<file path="config.mk">
export PLATFORM = asap7
export DESIGN_NAME = fetch_unit
export DESIGN_NICKNAME = d
export VERILOG_FILES = /design/src/rtl/fetch_pkg.sv /design/src/rtl/sync_fifo.sv /design/src/rtl/fetch_unit.sv
export SDC_FILE = /design/constraint.sdc
export NUM_CORES = 1
export LEC_CHECK = 0
export ABC_AREA = 1
export BUFFER_PORTS_ARGS = -buffer_cell BUFx3_ASAP7_75t_R
export CORE_ASPECT_RATIO = 1.25
export CORE_MARGIN = 2.5
export CORE_UTILIZATION = 55
export CORNER = BC
export DETAILED_ROUTE_END_ITERATION = 8
export HOLD_SLACK_MARGIN = 2.0
export PLACE_DENSITY = 0.77
export SETUP_SLACK_MARGIN = 20.0
export SYNTH_ARGS = -nofsm -noshare
export SYNTH_HDL_FRONTEND = slang
export SYNTH_HIERARCHICAL = 1
export SYNTH_MINIMUM_KEEP_SIZE = 0
export SYNTH_SLANG_ARGS = --single-unit
export TNS_END_PERCENT = 10
</file>
<file path="constraint.sdc">
# times in ps, capacitances in fF
create_clock -name clock -period 545 [get_ports clock]
set_input_delay 54.5 -clock clock [delete_from_list [all_inputs] [get_ports clock]]
set_output_delay 54.5 -clock clock [all_outputs]
set_load 5 [all_outputs]
</file>
<file path="src/rtl/fetch_pkg.sv">
// Shared defaults and types for the instruction-fetch front end.
package fetch_pkg;

  localparam int          XLEN_DEFAULT     = 32;
  localparam logic [31:0] RESET_PC_DEFAULT = 32'h0100_0000;
  localparam logic [31:0] INST_NOP         = 32'h0000_0013;

  // One queued fetch result at the default address width.
  typedef struct packed {
    logic [XLEN_DEFAULT-1:0] pc;
    logic [31:0]             inst;
  } fetch_entry_t;

endpackage

</file>
<file path="src/rtl/sync_fifo.sv">
// Registered FIFO with flush; head entry is read combinationally from storage.
module sync_fifo #(
  parameter int WIDTH = 64,
  parameter int DEPTH = 4
) (
  input  logic                       clock,
  input  logic                       reset,
  input  logic                       push,
  input  logic                       pop,
  input  logic                       flush,
  input  logic [WIDTH-1:0]           wdata,
  output logic [WIDTH-1:0]           rdata,
  output logic                       full,
  output logic                       empty,
  output logic [$clog2(DEPTH+1)-1:0] count
);

  localparam int PW = $clog2(DEPTH);
  localparam int CW = $clog2(DEPTH+1);

  logic [WIDTH-1:0] mem_q [DEPTH];
  logic [PW-1:0]    head_q, head_d, tail_q, tail_d;
  logic [CW-1:0]    count_q, count_d;
  logic             do_push, do_pop;

  assign full  = (count_q == CW'(DEPTH));
  assign empty = (count_q == '0);
  assign count = count_q;
  assign rdata = mem_q[head_q];

  // Flush cancels any same-cycle push/pop; pointers wrap at the power-of-2 depth.
  always_comb begin
    do_pop  = pop && !empty && !flush;
    do_push = push && (!full || do_pop) && !flush;
    head_d  = head_q;
    tail_d  = tail_q;
    count_d = count_q;
    if (flush) begin
      head_d  = '0;
      tail_d  = '0;
      count_d = '0;
    end else begin
      if (do_push) tail_d = tail_q + PW'(1);
      if (do_pop)  head_d = head_q + PW'(1);
      count_d = count_q + CW'(do_push) - CW'(do_pop);
    end
  end

  // Pointer and count registers.
  always_ff @(posedge clock) begin
    if (reset) begin
      head_q  <= '0;
      tail_q  <= '0;
      count_q <= '0;
    end else begin
      head_q  <= head_d;
      tail_q  <= tail_d;
      count_q <= count_d;
    end
  end

  // Entry storage needs no reset: contents are only visible when count is nonzero.
  always_ff @(posedge clock) begin
    if (do_push) mem_q[tail_q] <= wdata;
  end

endmodule

</file>
<file path="src/rtl/fetch_unit.sv">
// Fetch front end: owns the fetch PC, keeps several imem requests in flight,
// queues returned instructions toward decode and squashes on redirect.
module fetch_unit
  import fetch_pkg::*;
#(
  parameter int              XLEN            = XLEN_DEFAULT,
  parameter logic [XLEN-1:0] RESET_PC        = XLEN'(RESET_PC_DEFAULT),
  parameter int              DEPTH           = 4,
  parameter int              MAX_OUTSTANDING = 2
) (
  input  logic                       clock,
  input  logic                       reset,
  output logic                       imem_req_valid,
  input  logic                       imem_req_ready,
  output logic [XLEN-1:0]            imem_req_addr,
  input  logic                       imem_rsp_valid,
  input  logic [31:0]                imem_rsp_data,
  input  logic                       redirect_valid,
  input  logic [XLEN-1:0]            redirect_pc,
  output logic                       dec_valid,
  input  logic                       dec_ready,
  output logic [31:0]                dec_inst,
  output logic [XLEN-1:0]            dec_pc,
  output logic [$clog2(DEPTH+1)-1:0] occupancy
);

  localparam int CW = $clog2(DEPTH+1);
  localparam int OW = $clog2(MAX_OUTSTANDING+1);

  logic [XLEN-1:0]    fetch_pc_q, fetch_pc_d;
  logic [XLEN-1:0]    rsp_pc_q, rsp_pc_d;
  logic [OW-1:0]      outstanding_q, outstanding_d;
  logic [OW-1:0]      discard_q, discard_d;
  logic [CW-1:0]      fifo_count;
  logic               fifo_full, fifo_empty;
  logic [XLEN+31:0]   fifo_wdata, fifo_rdata;
  logic [XLEN-1:0]    redirect_aligned;
  logic               req_fire, rsp_ok, drop, push, pop;
  logic [1:0]         unused_redirect_lsb;

  assign redirect_aligned    = {redirect_pc[XLEN-1:2], 2'b00};
  assign unused_redirect_lsb = redirect_pc[1:0];

  // Request gating: queue slots are reserved for every in-flight request, so a
  // response always has somewhere to land.
  always_comb begin
    imem_req_valid = !reset && !redirect_valid
                     && ((int'(fifo_count) + int'(outstanding_q)) < DEPTH)
                     && (int'(outstanding_q) < MAX_OUTSTANDING);
    imem_req_addr  = fetch_pc_q;
    req_fire       = imem_req_valid && imem_req_ready;
    rsp_ok         = imem_rsp_valid && (outstanding_q != '0);
    drop           = (discard_q != '0);
    push           = rsp_ok && !drop && !redirect_valid;
    pop            = !fifo_empty && dec_ready && !redirect_valid;
  end

  // Next PC and counter state; a redirect overrides everything else this cycle.
  always_comb begin
    fetch_pc_d    = fetch_pc_q;
    rsp_pc_d      = rsp_pc_q;
    outstanding_d = outstanding_q;
    discard_d     = discard_q;
    if (redirect_valid) begin
      fetch_pc_d    = redirect_aligned;
      rsp_pc_d      = redirect_aligned;
      outstanding_d = outstanding_q - OW'(rsp_ok);
      discard_d     = outstanding_q - OW'(rsp_ok);
    end else begin
      if (req_fire) fetch_pc_d = fetch_pc_q + XLEN'(4);
      outstanding_d = outstanding_q + OW'(req_fire) - OW'(rsp_ok);
      if (rsp_ok) begin
        if (drop) discard_d = discard_q - OW'(1);
        else      rsp_pc_d  = rsp_pc_q + XLEN'(4);
      end
    end
  end

  // PC and in-flight bookkeeping registers.
  always_ff @(posedge clock) begin
    if (reset) begin
      fetch_pc_q    <= RESET_PC;
      rsp_pc_q      <= RESET_PC;
      outstanding_q <= '0;
      discard_q     <= '0;
    end else begin
      fetch_pc_q    <= fetch_pc_d;
      rsp_pc_q      <= rsp_pc_d;
      outstanding_q <= outstanding_d;
      discard_q     <= discard_d;
    end
  end

  assign fifo_wdata = {rsp_pc_q, imem_rsp_data};

  sync_fifo #(
    .WIDTH(XLEN + 32),
    .DEPTH(DEPTH)
  ) u_queue (
    .clock(clock),
    .reset(reset),
    .push (push),
    .pop  (pop),
    .flush(redirect_valid),
    .wdata(fifo_wdata),
    .rdata(fifo_rdata),
    .full (fifo_full),
    .empty(fifo_empty),
    .count(fifo_count)
  );

  assign dec_valid = !fifo_empty;
  assign dec_pc    = fifo_rdata[XLEN+31:32];
  assign dec_inst  = fifo_rdata[31:0];
  assign occupancy = fifo_count;

  a_rsp_has_outstanding: assert property (@(posedge clock) disable iff (reset)
    imem_rsp_valid |-> (outstanding_q != '0));

  a_no_push_when_full: assert property (@(posedge clock) disable iff (reset)
    !(push && fifo_full));

endmodule

</file>
Yosys cells after proc, flatten, opt, wreduce, memory -nomap -nowiden
Memories as Yosys holds them, arrays and structs flattened. A register that Yosys moved wholly into a read port is not among the register bits.
Index checks and enable logic that the tools add are counted.
Storage, ports and cells
  flip-flop bits (word level): 75
  word-level logic and storage cells: 68
  bits in writable memories: 256
  memories: 1
  output and inout port bits: 101
  bits of input ports: 70
Cells by class
  reduce and logical (&&, ||, !) cells: 29
  bitwise logic cells: 1
  equality and inequality tests: 2
  add/subtract/negate cells: 11
  muxes and demuxes: 13
  $lt $le $gt $ge: 2
Memories
  u_queue.mem_q: depth 4, width 64, rd ports 1, clocked after Yosys merged registers in 1, write ports 1, line sync_fifo.sv:21  | logic [WIDTH-1:0] mem_q [DEPTH];
Operator list (number)
  $mux W32: 5
  $add A32 B3 Y32 const B: 2
  $logic_and A1 B1 Y1: 13
  $mux W2: 6
  $reduce_bool A2 Y1: 5
  $reduce_and A2 Y1: 3
  $logic_not A1 Y1: 5
  $add A2 B1 Y2 const B: 2
  $add A3 B2 Y4: 1
  $lt A4 B3 Y1 const B: 1
  $sub A2 B1 Y2: 2
  $add A3 B1 Y3: 1
  $eq A3 B3 Y1 const B: 1
  $logic_not A3 Y1: 1
  $sub A3 B1 Y3: 1
  $add A2 B1 Y2: 1
  $lt A2 B2 Y1 const B: 1
  $mux W1: 2
  $ne A2 B2 Y1 const B: 1
  $reduce_or A2 Y1: 1
  $sub A2 B1 Y2 const B: 1
  $logic_or A1 B1 Y1: 1
  $not A1 Y1: 1

Depth between registers and ports, before layout
Gate-level depths: netlist of the first run.
  word-level depth: 11
  gate-level depth with buffers: 13
  gate-level depth less buffers: 12

By module
The synthesis of the first run kept the hierarchy.
By module, submodules not included
  sync_fifo: cells each 1255, area an instance 168.938 um^2, instances 1, sequential area each 77.274 um^2
  fetch_unit: cells each 654, area an instance 74.752 um^2, instances 1, sequential area each 18.662 um^2

Worst setup path after synthesis of the first run
Ideal clock, no wire load.
  kind: input to register
  start point: in redirect_valid
  end point: reg u_queue.count_q[2], in the netlist u_queue/count[2]
  buffers on the path: 2
  arrival time: 297.5 ps
  setup time: 11.4 ps
  slack: 236.1 ps
  required time: 533.6 ps
  stages on the path: 12
  cells stage by stage: BUFx3 > INVx1 > BUFx2 > AND3x1 > INVx1 > NOR2x1 > OAI21x1 > AOI21x1 > OA21x2 > FAx1 > XOR2x2 > NOR2x1
On the way
  cells in the longest elaborated chain, start to end: 9
  elaborated cells between the ends (all ways): 11
  classes of those cells: add/sub: 2; reduce/logical: 9
RTL lines
  from (decl): line fetch_unit.sv:18  | input logic redirect_valid,
  $logic_not A1 Y1 (*): line fetch_unit.sv:55  | pop = !fifo_empty && dec_ready && !redirect_valid;
  $logic_and A1 B1 Y1 (*): line fetch_unit.sv:55
  via pop: line fetch_unit.sv:38  | logic req_fire, rsp_ok, drop, push, pop;
  $logic_and A1 B1 Y1 (*) (2 in series): line sync_fifo.sv:33  | do_pop = pop && !empty && !flush;
  $logic_or A1 B1 Y1: line sync_fifo.sv:34  | do_push = push && (!full || do_pop) && !flush;
  $logic_and A1 B1 Y1 (2 in series): line sync_fifo.sv:34
  $add A3 B1 Y3: line sync_fifo.sv:45  | count_d = count_q + CW'(do_push) - CW'(do_pop);
  $sub A3 B1 Y3 (*): line sync_fifo.sv:45
  to (signal assigned): line sync_fifo.sv:58  | count_q <= count_d;
  to (decl): line sync_fifo.sv:23  | logic [CW-1:0] count_q, count_d;
The timed path passes the listed nets; every way through them passes the cells marked *.
A chain may end at the register's enable or synchronous reset.

==> impl_metrics.csv, run 1 <==
group,metric,value,unit
timing,period_minus_slack,399,ps
yosys,fraction_of_the_mapped_netlist_area_in_compound_gates,28.9,%
setup_path,critPathKind,"flop to output pin",
yosys,flop_and_latch_count_out_of_synthesis,329,
pwr,irDropWorstVdd,2810,uV
yosys,avgSynthCellArea,0.128,sq um
clock_tree,htree_levels,1,
pwr,power-per-cell-area,8070,nW/um^2
floorplanning,io_pins,171,
yosys,netlist_instances,1909,
layout,layout-area-overhead-vs-synth,9.05,%
setup_path,timing.critical_path.slowest_stage_cell,"BUFx6f_ASAP7_75t_R",
layout,post_layout_net_count,2113,
detailed_routing,detailedRoute.firstIterationViolations,304,
yosys,largest_family_of_logic_cells_by_synthesized_area,"compound AO/OA/AOI/OAI gates",
global_route,grt_remaining_overflow,0,
yosys,ys_types,35,
timing,hold_viol_final,0,
placement,hpwlAfterDp,3410,microns
yosys,yosysWarnings,33,
timing,worst-slew-pin-transition,310,ps
timing,slew_viol_final,0,
timing,timing.max_slew.rel_slack,3.14,%
timing,unrepaired_setup_endpoints_after_global_routing,"false",
placement,io_buffers,166,
pwr,power.static_leakage,183,nW
global_route,grt_start_max_net_pins,129,
timing,totalNegativeSetupSlack,0,ps
layout,layout.cells.most_common,"NAND2x1_ASAP7_75t_R",
floorplanning,die_h,28.5,microns
timing,worst_clock_skew,7.28,ps
global_route,grt_util_all_layers,8.53,%
timing,fmax,2510,MHz
clock_tree,ctsLongestPathBuffers,3,
timing,hold_slack,6.25,ps
layout,diodes,0,
setup_path,path_max_fanout,81,
layout,final_cell_mix,"NAND2x1_ASAP7_75t_R (425), DFFHQNx1_ASAP7_75t_R (328), OA21x2_ASAP7_75t_R (312)",
pwr,p_total,0.00215,W
detailed_routing,antenna_left,0,
yosys,post_synth_fa_ha_maj_area_fraction,0.0838,%
detailed_routing,route.final.wire_length,4930,microns
clock_tree,cts_setup_buffers,0,
global_route,first_global_vias,15044,
floorplanning,chipWidth,23.8,microns
layout,layout.core_utilization,61.1,%
yosys,synth-xor-area-share,0.993,%
layout,drive_above_1_share,32.0,%
run,maxCapViolations,0,
yosys,synth.yosys.seq_area_share,39.4,%
floorplanning,floorplan.rows,86,
yosys,synthSimpleGateAreaFrac,23.9,%
setup_path,critPathCaptureType,"output pin",
clock_tree,postCtsResizedCells,0,
detailed_routing,post_drt_wl_per_cell,2.22,microns
clock_tree,worst_skew_pair.late_latency,68,ps
detailed_routing,routed_via_density,7.24,
timing,setup_viol,0,
detailed_routing,drt_first_pass_iters,3,
setup_path,startpoint_type,"flop",
detailed_routing,drt_drc_violations_left,0,
setup_path,path_cells,"INVx3 -> BUFx6f -> AO21x1 -> AO21x1 -> NAND2x1 -> BUFx3",
layout,fillerInstances,2285,
setup_path,critical_path_arrival,344,ps
global_route,wire_length_of_the_first_global_routing_pass,7830,microns
placement,place_area,255,sq um
floorplanning,die_area,680,sq um
detailed_routing,detailroute.via_count,16127,
placement,globalplace.congestion,0.552,
floorplanning,start_util,56.0,%
clock_tree,cts.sinks,329,
clock_tree,tritoncts,"built",
setup_path,max_stage_delay,52,ps
clock_tree,ctsRootBufferMaster,"BUFx8_ASAP7_75t_R",
clock_tree,clk_pin_slew_worst_setup_hold_paths,15,ps
timing,min_period_over_period,73.2,%
layout,postLayoutCellArea,266,sq um
setup_path,cpMostUsedCell,"AO21x1_ASAP7_75t_R",
setup_path,required,491,ps
clock_tree,cts_made_buffers,18,
yosys,synth_area,244,sq um
worst_hold_path,holdCritPathClass,"input port to flop",
floorplanning,fp.coreArea,435,sq um
outcome,status,"completed",
area by class of cell:
class	count	area [sq um]	area share, %
sequential	329	96.0	36.1
tap	172	5.02	1.89
multi-input combinational	1351	132	49.5
tie	10	0.437	0.165
clock buffer	29	7.55	2.84
timing repair buffer	227	19.9	7.48
inverter	105	4.77	1.79
clock inverter	3	0.554	0.208
worst max-delay path: cells and delay by family (launching register included):
family | cells | cell delay, ps
DFF | 1 | 47
buffers and inverters | 3 | 110
and+or+nand+nor | 1 | 14
AOI/OAI and AO/OA | 2 | 42
per-stage QoR:
stage / std cells / setup WS [ps]
2_1_floorplan: 1918 / 236
3_3_place_gp: 2156 / 168
3_5_place_dp: 2156 / 166
4_1_cts: 2226 / 174
5_1_grt: 2226 / 142
6_report: 2226 / 146
kinds of logic (layout without fill, tap and decap cells):
group | after synthesis | after routing
AOI/OAI and AO/OA | 714 | 714
xor gates and xnor gates | 15 | 15
adders and majority gates | 1 | 1
buffers and inverters | 228 | 364
DFF | 329 | 329
other | 1 | 10
and+or+nand+nor | 621 | 621
synth_stat cells, drive strengths merged:
master | n | area (sq um)
NAND2 | 441 | 39.3
INV | 105 | 4.72
OA211 | 3 | 0.350
OR3 | 3 | 0.262
DFFHQN | 329 | 95.9
AO32 | 1 | 0.117
AND2 | 28 | 2.51
FA | 1 | 0.204
AND3 | 7 | 0.612
AO21 | 289 | 25.3
NOR3 | 9 | 1.44
OR4 | 1 | 0.102
AND4 | 1 | 0.102
BUF | 123 | 11.6
XOR2 | 13 | 2.10
AOI22 | 3 | 0.437
OR2 | 2 | 0.175
XNOR2 | 2 | 0.321
NAND3 | 23 | 3.82
OAI22 | 2 | 0.292
AOI21 | 67 | 7.81
OAI21 | 37 | 4.32
TIELO | 1 | 0.0437
OA21 | 312 | 31.8
NOR2 | 106 | 9.97
flip-flops by register name, indices dropped and copies added, names as in the netlist, named ones only:
register / flops
outstanding_q: 2
u_queue/tail_q: 2
imem_req_addr: 30
u_queue/count: 3
u_queue/head_q: 2
rsp_pc_q: 30
discard_q: 2
u_queue/mem_q: 256
final timing paths:
check | startpoint | to | slack (ps) | depth (start not counted)
worst max-delay path | flop | dec_pc[20] | 146 | 6
worst min-delay path | redirect_pc[6] | rsp_pc_q[6] | 6 | 3
worst max register to register | u_queue/count[2] | u_queue/mem_q[0][28] | 167 | 10
worst min register to register | u_queue/mem_q[3][32] | u_queue/mem_q[3][32] | 44 | 2
power by group:
group / internal, W / total, W / leakage (nW) / switching (W)
Combinational: 0.000205 / 0.000405 / 131 / 0.000200
Clock: 0.000394 / 0.000721 / 7.76 / 0.000327
Sequential: 0.000980 / 0.00102 / 44.1 / 0.0000398
routing by layer:
metal	GRT usage (%)	wire [microns]	vias to the layer above	part of all wire, %
M6	0	0	0	0
M7	0	0	-	0
M5	1.64	127	4	2.6
M2	20.0	2000	8772	41
M4	2.64	439	96	8.9
M3	17.1	2360	725	48
M1	-	-	6530	-
repair_timing:
action | CTS | global route
hold buffers | 38 | 0
setup endpoints to repair | 0 | 0
hold endpoints to repair | 127 | 0
Note: power is estimated with default switching activity, not from simulation.
==> run 2, diff against run 1 <==
Clock period 545 ps to 375 ps, I/O delays scaled along.
==> run 2 against run 1 <==
Clock power increased by 33%. Final area increased by 2.2%. Hold slack lost 0.67 ps. Flip-flop and latch count unchanged. Wire length grew 2.0%. Die area unchanged. Sequential share of layout area shrank 0.76 points. Worst setup slack got worse by 120 ps. Utilization increased by 1.3 points. Critical path depth up 4. First-iteration DRC count is 6.9% lower. Sequential power is 45% higher. Largest power group unchanged.
==> impl_metrics.csv, run 2 (synthesis gave the netlist of run 1 again) <==
group,metric,value,unit
global_route,wire_length_of_the_first_global_routing_pass,7860,microns
clock_tree,tritoncts,"built",
floorplanning,die_h,28.5,microns
clock_tree,ctsLongestPathBuffers,3,
global_route,grt_remaining_overflow,0,
setup_path,critPathCaptureType,"flop",
setup_path,path_max_fanout,30,
pwr,cellInternalPower,0.00222,W
global_route,first_global_vias,15221,
floorplanning,chipWidth,23.8,microns
pwr,power.net_switching,0.000828,W
placement,io_buffers,166,
layout,drive_above_1_share,34.6,%
detailed_routing,drt_first_pass_iters,4,
layout,fillerInstances,2259,
clock_tree,cts_made_buffers,18,
detailed_routing,route.final.wire_length,5030,microns
timing,timing.max_slew.rel_slack,43.8,%
floorplanning,fp.coreArea,435,sq um
run,maxCapViolations,0,
timing,worst_clock_skew,8.53,ps
pwr,share_clk_of_total_power,31.5,%
clock_tree,htree_levels,1,
detailed_routing,antenna_left,0,
layout,area_of_combinational_cells_with_multiple_inputs,132,sq um
timing,fmax,2860,MHz
timing,min_period_over_period,93.1,%
clock_tree,ctsRootBufferMaster,"BUFx8_ASAP7_75t_R",
pwr,share_seq_of_total_power,48.6,%
timing,totalNegativeSetupSlack,0,ps
setup_path,critPathKind,"flop to flop",
detailed_routing,post_drt_wl_per_cell,2.18,microns
placement,globalplace.congestion,0.561,
timing,hold_viol_final,0,
detailed_routing,drt_drc_violations_left,0,
layout,layout.cells.most_common,"NAND2x1_ASAP7_75t_R",
layout,registers.top_by_ff_count,"u_queue/mem_q",
clock_tree,clk_pin_slew_worst_setup_hold_paths,18,ps
setup_path,critical_path_arrival,405,ps
layout,final_cell_mix,"NAND2x1_ASAP7_75t_R (425), DFFHQNx1_ASAP7_75t_R (328), OA21x2_ASAP7_75t_R (312)",
placement,hpwlAfterDp,3460,microns
detailed_routing,detailedRoute.firstIterationViolations,283,
pwr,power-per-cell-area,11200,nW/um^2
global_route,grt_util_all_layers,8.57,%
floorplanning,io_pins,171,
detailed_routing,routed_via_density,7.22,
layout,diodes,0,
floorplanning,floorplan.rows,86,
worst_hold_path,holdCritPathClass,"input port to flop",
setup_path,startpoint_type,"flop",
timing,unrepaired_setup_endpoints_after_global_routing,"true",
layout,layout.area.seq,96.0,sq um
layout,layout-area-overhead-vs-synth,11.4,%
timing,period_minus_slack,349,ps
global_route,grt_start_max_net_pins,129,
timing,setup_viol,0,
clock_tree,worst_skew_pair.late_latency,70,ps
timing,worst-slew-pin-transition,180,ps
pwr,irDropWorstVdd,4460,uV
pwr,power_frac_comb,19.9,%
pwr,p_total,0.00305,W
layout,largest_register_ffs,256,
floorplanning,die_area,680,sq um
pwr,power_switching_share,27.2,%
layout,layout.core_utilization,62.4,%
timing,hold_slack,5.59,ps
timing,slew_viol_final,0,
outcome,status,"completed",
layout,post_layout_net_count,2194,
clock_tree,cts.sinks,329,
setup_path,required,431,ps
floorplanning,start_util,56.0,%
detailed_routing,detailroute.via_count,16639,
clock_tree,postCtsResizedCells,0,
pwr,power.static_leakage,188,nW
-- run 2: per-stage QoR --
step	cell area, sq um	std cells	worst slack, ps
detailed placement	256	2166	28.8
global placement	256	2166	32.8
finish	271	2305	25.7
CTS	271	2303	28.1
floorplan	244	1918	69.1
global route	271	2305	8.07
-- run 2: path summary, 6_finish.rpt --
path	startpoint	end	slack, ps	cells past startpoint
setup / recovery	u_queue/count[1]	u_queue/mem_q[3][44]	26	10
hold / removal	redirect_pc[29]	imem_req_addr[29]	6	5
setup reg to reg	u_queue/count[1]	u_queue/mem_q[3][44]	26	10
hold reg to reg	u_queue/mem_q[3][36]	u_queue/mem_q[3][36]	45	2
-- run 2: cell type report --
| class | instances | share of cell area, % |
|---|---|---|
| clock buffers | 26 | 2.40 |
| clock inverters | 4 | 0.242 |
| inverters | 105 | 1.76 |
| multi-input cells | 1351 | 48.5 |
| flip-flops and latches | 329 | 35.3 |
| well taps | 172 | 1.85 |
| tie cells | 10 | 0.161 |
| repair buffers | 308 | 9.79 |
-- run 2: worst max-delay path, stage by stage (launching register included) --
cell                  delay (ps)
DFFHQNx1_ASAP7_75t_R          57
NAND2x2_ASAP7_75t_R           29
NOR2x1_ASAP7_75t_R            11
INVx1_ASAP7_75t_R              9
AND3x1_ASAP7_75t_R            30
INVx1_ASAP7_75t_R             19
AOI21x1_ASAP7_75t_R           40
NAND2x2_ASAP7_75t_R           55
BUFx3_ASAP7_75t_R             42
NAND2x1_ASAP7_75t_R           12
OA21x2_ASAP7_75t_R            16
-- run 2: timing repair --
item	in CTS	in global routing
hold endpoints to repair	186	0
setup endpoints to repair	0	111
setup buffers	0	0
hold buffers	107	0
-- run 2: layer usage --
metal	GRT usage (%)	routed length (microns)
M7	0	0
M6	0	0
M5	1.12	81
M4	2.69	469
M3	17.6	2480
M2	20.0	2000
-- run 2: power by group through the flow --
| stage | clock [W] | combinational [W] | sequential, W |
|---|---|---|---|
| after global routing | 0.00100 | 0.000632 | 0.00148 |
| after detailed placement | 0 | 0.000585 | 0.00153 |
| final | 0.000960 | 0.000606 | 0.00148 |
| after floorplan | 0 | 0.000433 | 0.00152 |
| after CTS | 0.000970 | 0.000611 | 0.00148 |
| after global placement | 0 | 0.000581 | 0.00153 |
==> run 3, diff against run 2 <==
Settings changed: CORE_UTILIZATION 55 to 44, CTS_BUF_LIST set to BUFx8_ASAP7_75t_R, PLACE_DENSITY 0.77 to 0.65.
==> run 3 against run 2 <==
Combinational power barely moved. Non-clock buffer count grew 4. Clock power grew 20%. Die area up 20%. Critical path depth shrank 2. Clock-buffer cell count is 29 higher. Wire length is 5.4% higher. Clock skew decreased by 4.3 ps.
==> impl_metrics.csv, run 3 (synthesis gave the netlist of run 1 again) <==
group,metric,value,unit
placement,io_buffers,166,
setup_path,startpoint_type,"flop",
detailed_routing,detailroute.via_count,16585,
timing,fmax,2840,MHz
layout,layout.area.seq,96.0,sq um
detailed_routing,antenna_left,0,
clock_tree,clk_pin_slew_worst_setup_hold_paths,12,ps
global_route,first_global_vias,15575,
placement,place_area,257,sq um
timing,hold_viol_final,0,
global_route,gr-usage-m3,15.3,%
layout,fillerInstances,2854,
floorplanning,die_area,816,sq um
floorplanning,floorplan.rows,96,
outcome,status,"completed",
setup_path,critPathKind,"flop to output pin",
layout,layout-area-overhead-vs-synth,12.9,%
detailed_routing,route.final.wire_length,5300,microns
placement,hpwlAfterDp,3630,microns
placement,place_ws,29.0,ps
timing,hold_slack,7.70,ps
floorplanning,start_util,44.8,%
global_route,grt_start_max_net_pins,115,
layout,final_cell_mix,"NAND2x1_ASAP7_75t_R (425), DFFHQNx1_ASAP7_75t_R (328), OA21x2_ASAP7_75t_R (312)",
floorplanning,fp.coreArea,544,sq um
layout,layout.core_utilization,50.5,%
layout,area_of_combinational_cells_with_multiple_inputs,132,sq um
placement,globalplace.congestion,0.538,
layout,drive_above_1_share,35.5,%
layout,diodes,0,
pwr,irDropWorstVdd,4500,uV
floorplanning,io_pins,171,
layout,layout.cells.most_common,"NAND2x1_ASAP7_75t_R",
detailed_routing,drt_first_pass_iters,4,
timing,slew_viol_final,0,
worst_hold_path,holdCritPathClass,"input port to flop",
clock_tree,cts_made_buffers,38,
global_route,grt_remaining_overflow,0,
clock_tree,cts.sinks,329,
clock_tree,htree_levels,2,
clock_tree,tritoncts,"built",
layout,postLayoutCellArea,275,sq um
timing,min_period_over_period,94.0,%
pwr,power.static_leakage,190,nW
layout,largest_register_ffs,256,
global_route,grt_util_all_layers,7.71,%
timing,unrepaired_setup_endpoints_after_global_routing,"true",
global_route,most_utilized_layer_in_the_global_route_result,"M2",
timing,worst-slew-pin-transition,173,ps
detailed_routing,post_drt_wl_per_cell,2.24,microns
run,maxCapViolations,0,
setup_path,path_max_fanout,53,
setup_path,critPathCaptureType,"output pin",
timing,minimum_setup_slack_in_the_final_design,22.7,ps
timing,totalNegativeSetupSlack,0,ps
timing,timing.max_slew.rel_slack,46.1,%
global_route,wire_length_of_the_first_global_routing_pass,8280,microns
pwr,power-per-cell-area,11800,nW/um^2
timing,period_minus_slack,352,ps
layout,registers.top_by_ff_count,"u_queue/mem_q",
timing,setup_viol,0,
clock_tree,ctsRootBufferMaster,"BUFx8_ASAP7_75t_R",
detailed_routing,routed_via_density,7.01,
setup_path,critical_path_arrival,315,ps
detailed_routing,drt_drc_violations_left,0,
timing,worst_clock_skew,4.25,ps
setup_path,required,338,ps
floorplanning,chipWidth,26.0,microns
global_route,grtUsagem2,18.1,%
layout,post_layout_net_count,2218,
global_route,globalRoutem4Util,2.76,%
clock_tree,worst_skew_pair.late_latency,64,ps
clock_tree,ctsLongestPathBuffers,3,
floorplanning,die_h,31.3,microns
detailed_routing,detailedRoute.firstIterationViolations,310,
==> run 3: cell types whose count changed in the layout (fill, tap and decap cells not counted), sizes merged <==
cell and change:
CKINVDC -1, BUF +33, INV +9
==> run 3: timing repair <==
item / in CTS / in global routing
setup buffers: 0 / 5
hold endpoints to repair: 184 / 0
endpoints found under the setup margin: 0 / 107
gates resized for setup: 0 / 2
hold buffers: 106 / 0
==> run 3: metal layers <==
metal / vias to the layer above / routed length, microns
M1: 6754 / -
M2: 9095 / 2210
M3: 629 / 2520
M4: 107 / 448
M5: 0 / 125
M6: 0 / 0
M7: - / 0
==> run 3: critical path, cell delays in order, from the launching register on <==
cell,delay (ps)
DFFHQNx2_ASAP7_75t_R,47
BUFx3_ASAP7_75t_R,16
BUFx3_ASAP7_75t_R,14
INVx3_ASAP7_75t_R,24
BUFx6f_ASAP7_75t_R,39
AO21x1_ASAP7_75t_R,24
AO21x1_ASAP7_75t_R,17
NAND2x1_ASAP7_75t_R,9
BUFx3_ASAP7_75t_R,18
==> run 3: final timing paths <==
check                         endpoint                 start  cells after the start  slack [ps]
setup / recovery          dec_inst[15]                  flop                      8          23
hold / removal            rsp_pc_q[31]        redirect_valid                      3           8
setup reg to reg   u_queue/mem_q[1][8]      u_queue/count[1]                     10          26
hold reg to reg   u_queue/mem_q[3][22]  u_queue/mem_q[3][22]                      2          45
==> run 3: cell type report <==
class	instances	share of cell area [%]
Clock inverter	12	0.228
Tap cell	192	2.03
Sequential cell	329	34.9
Inverter	105	1.73
Tie cell	10	0.159
Timing Repair Buffer	312	9.65
Clock buffer	55	3.50
Multi-Input combinational cell	1351	47.8
==> run 3: per-stage QoR <==
step                      power, W  std cells
after floorplan            0.00196       1918
after global placement     0.00211       2188
after detailed placement   0.00212       2188
after CTS                  0.00326       2361
after global routing       0.00333       2366
final                      0.00324       2366
==> run 3: where the power goes <==
part	leakage, nW	internal, W	switching [W]
registers	44.1	0.00143	0.0000581
clock network	8.68	0.000668	0.000480
logic	137	0.000309	0.000297
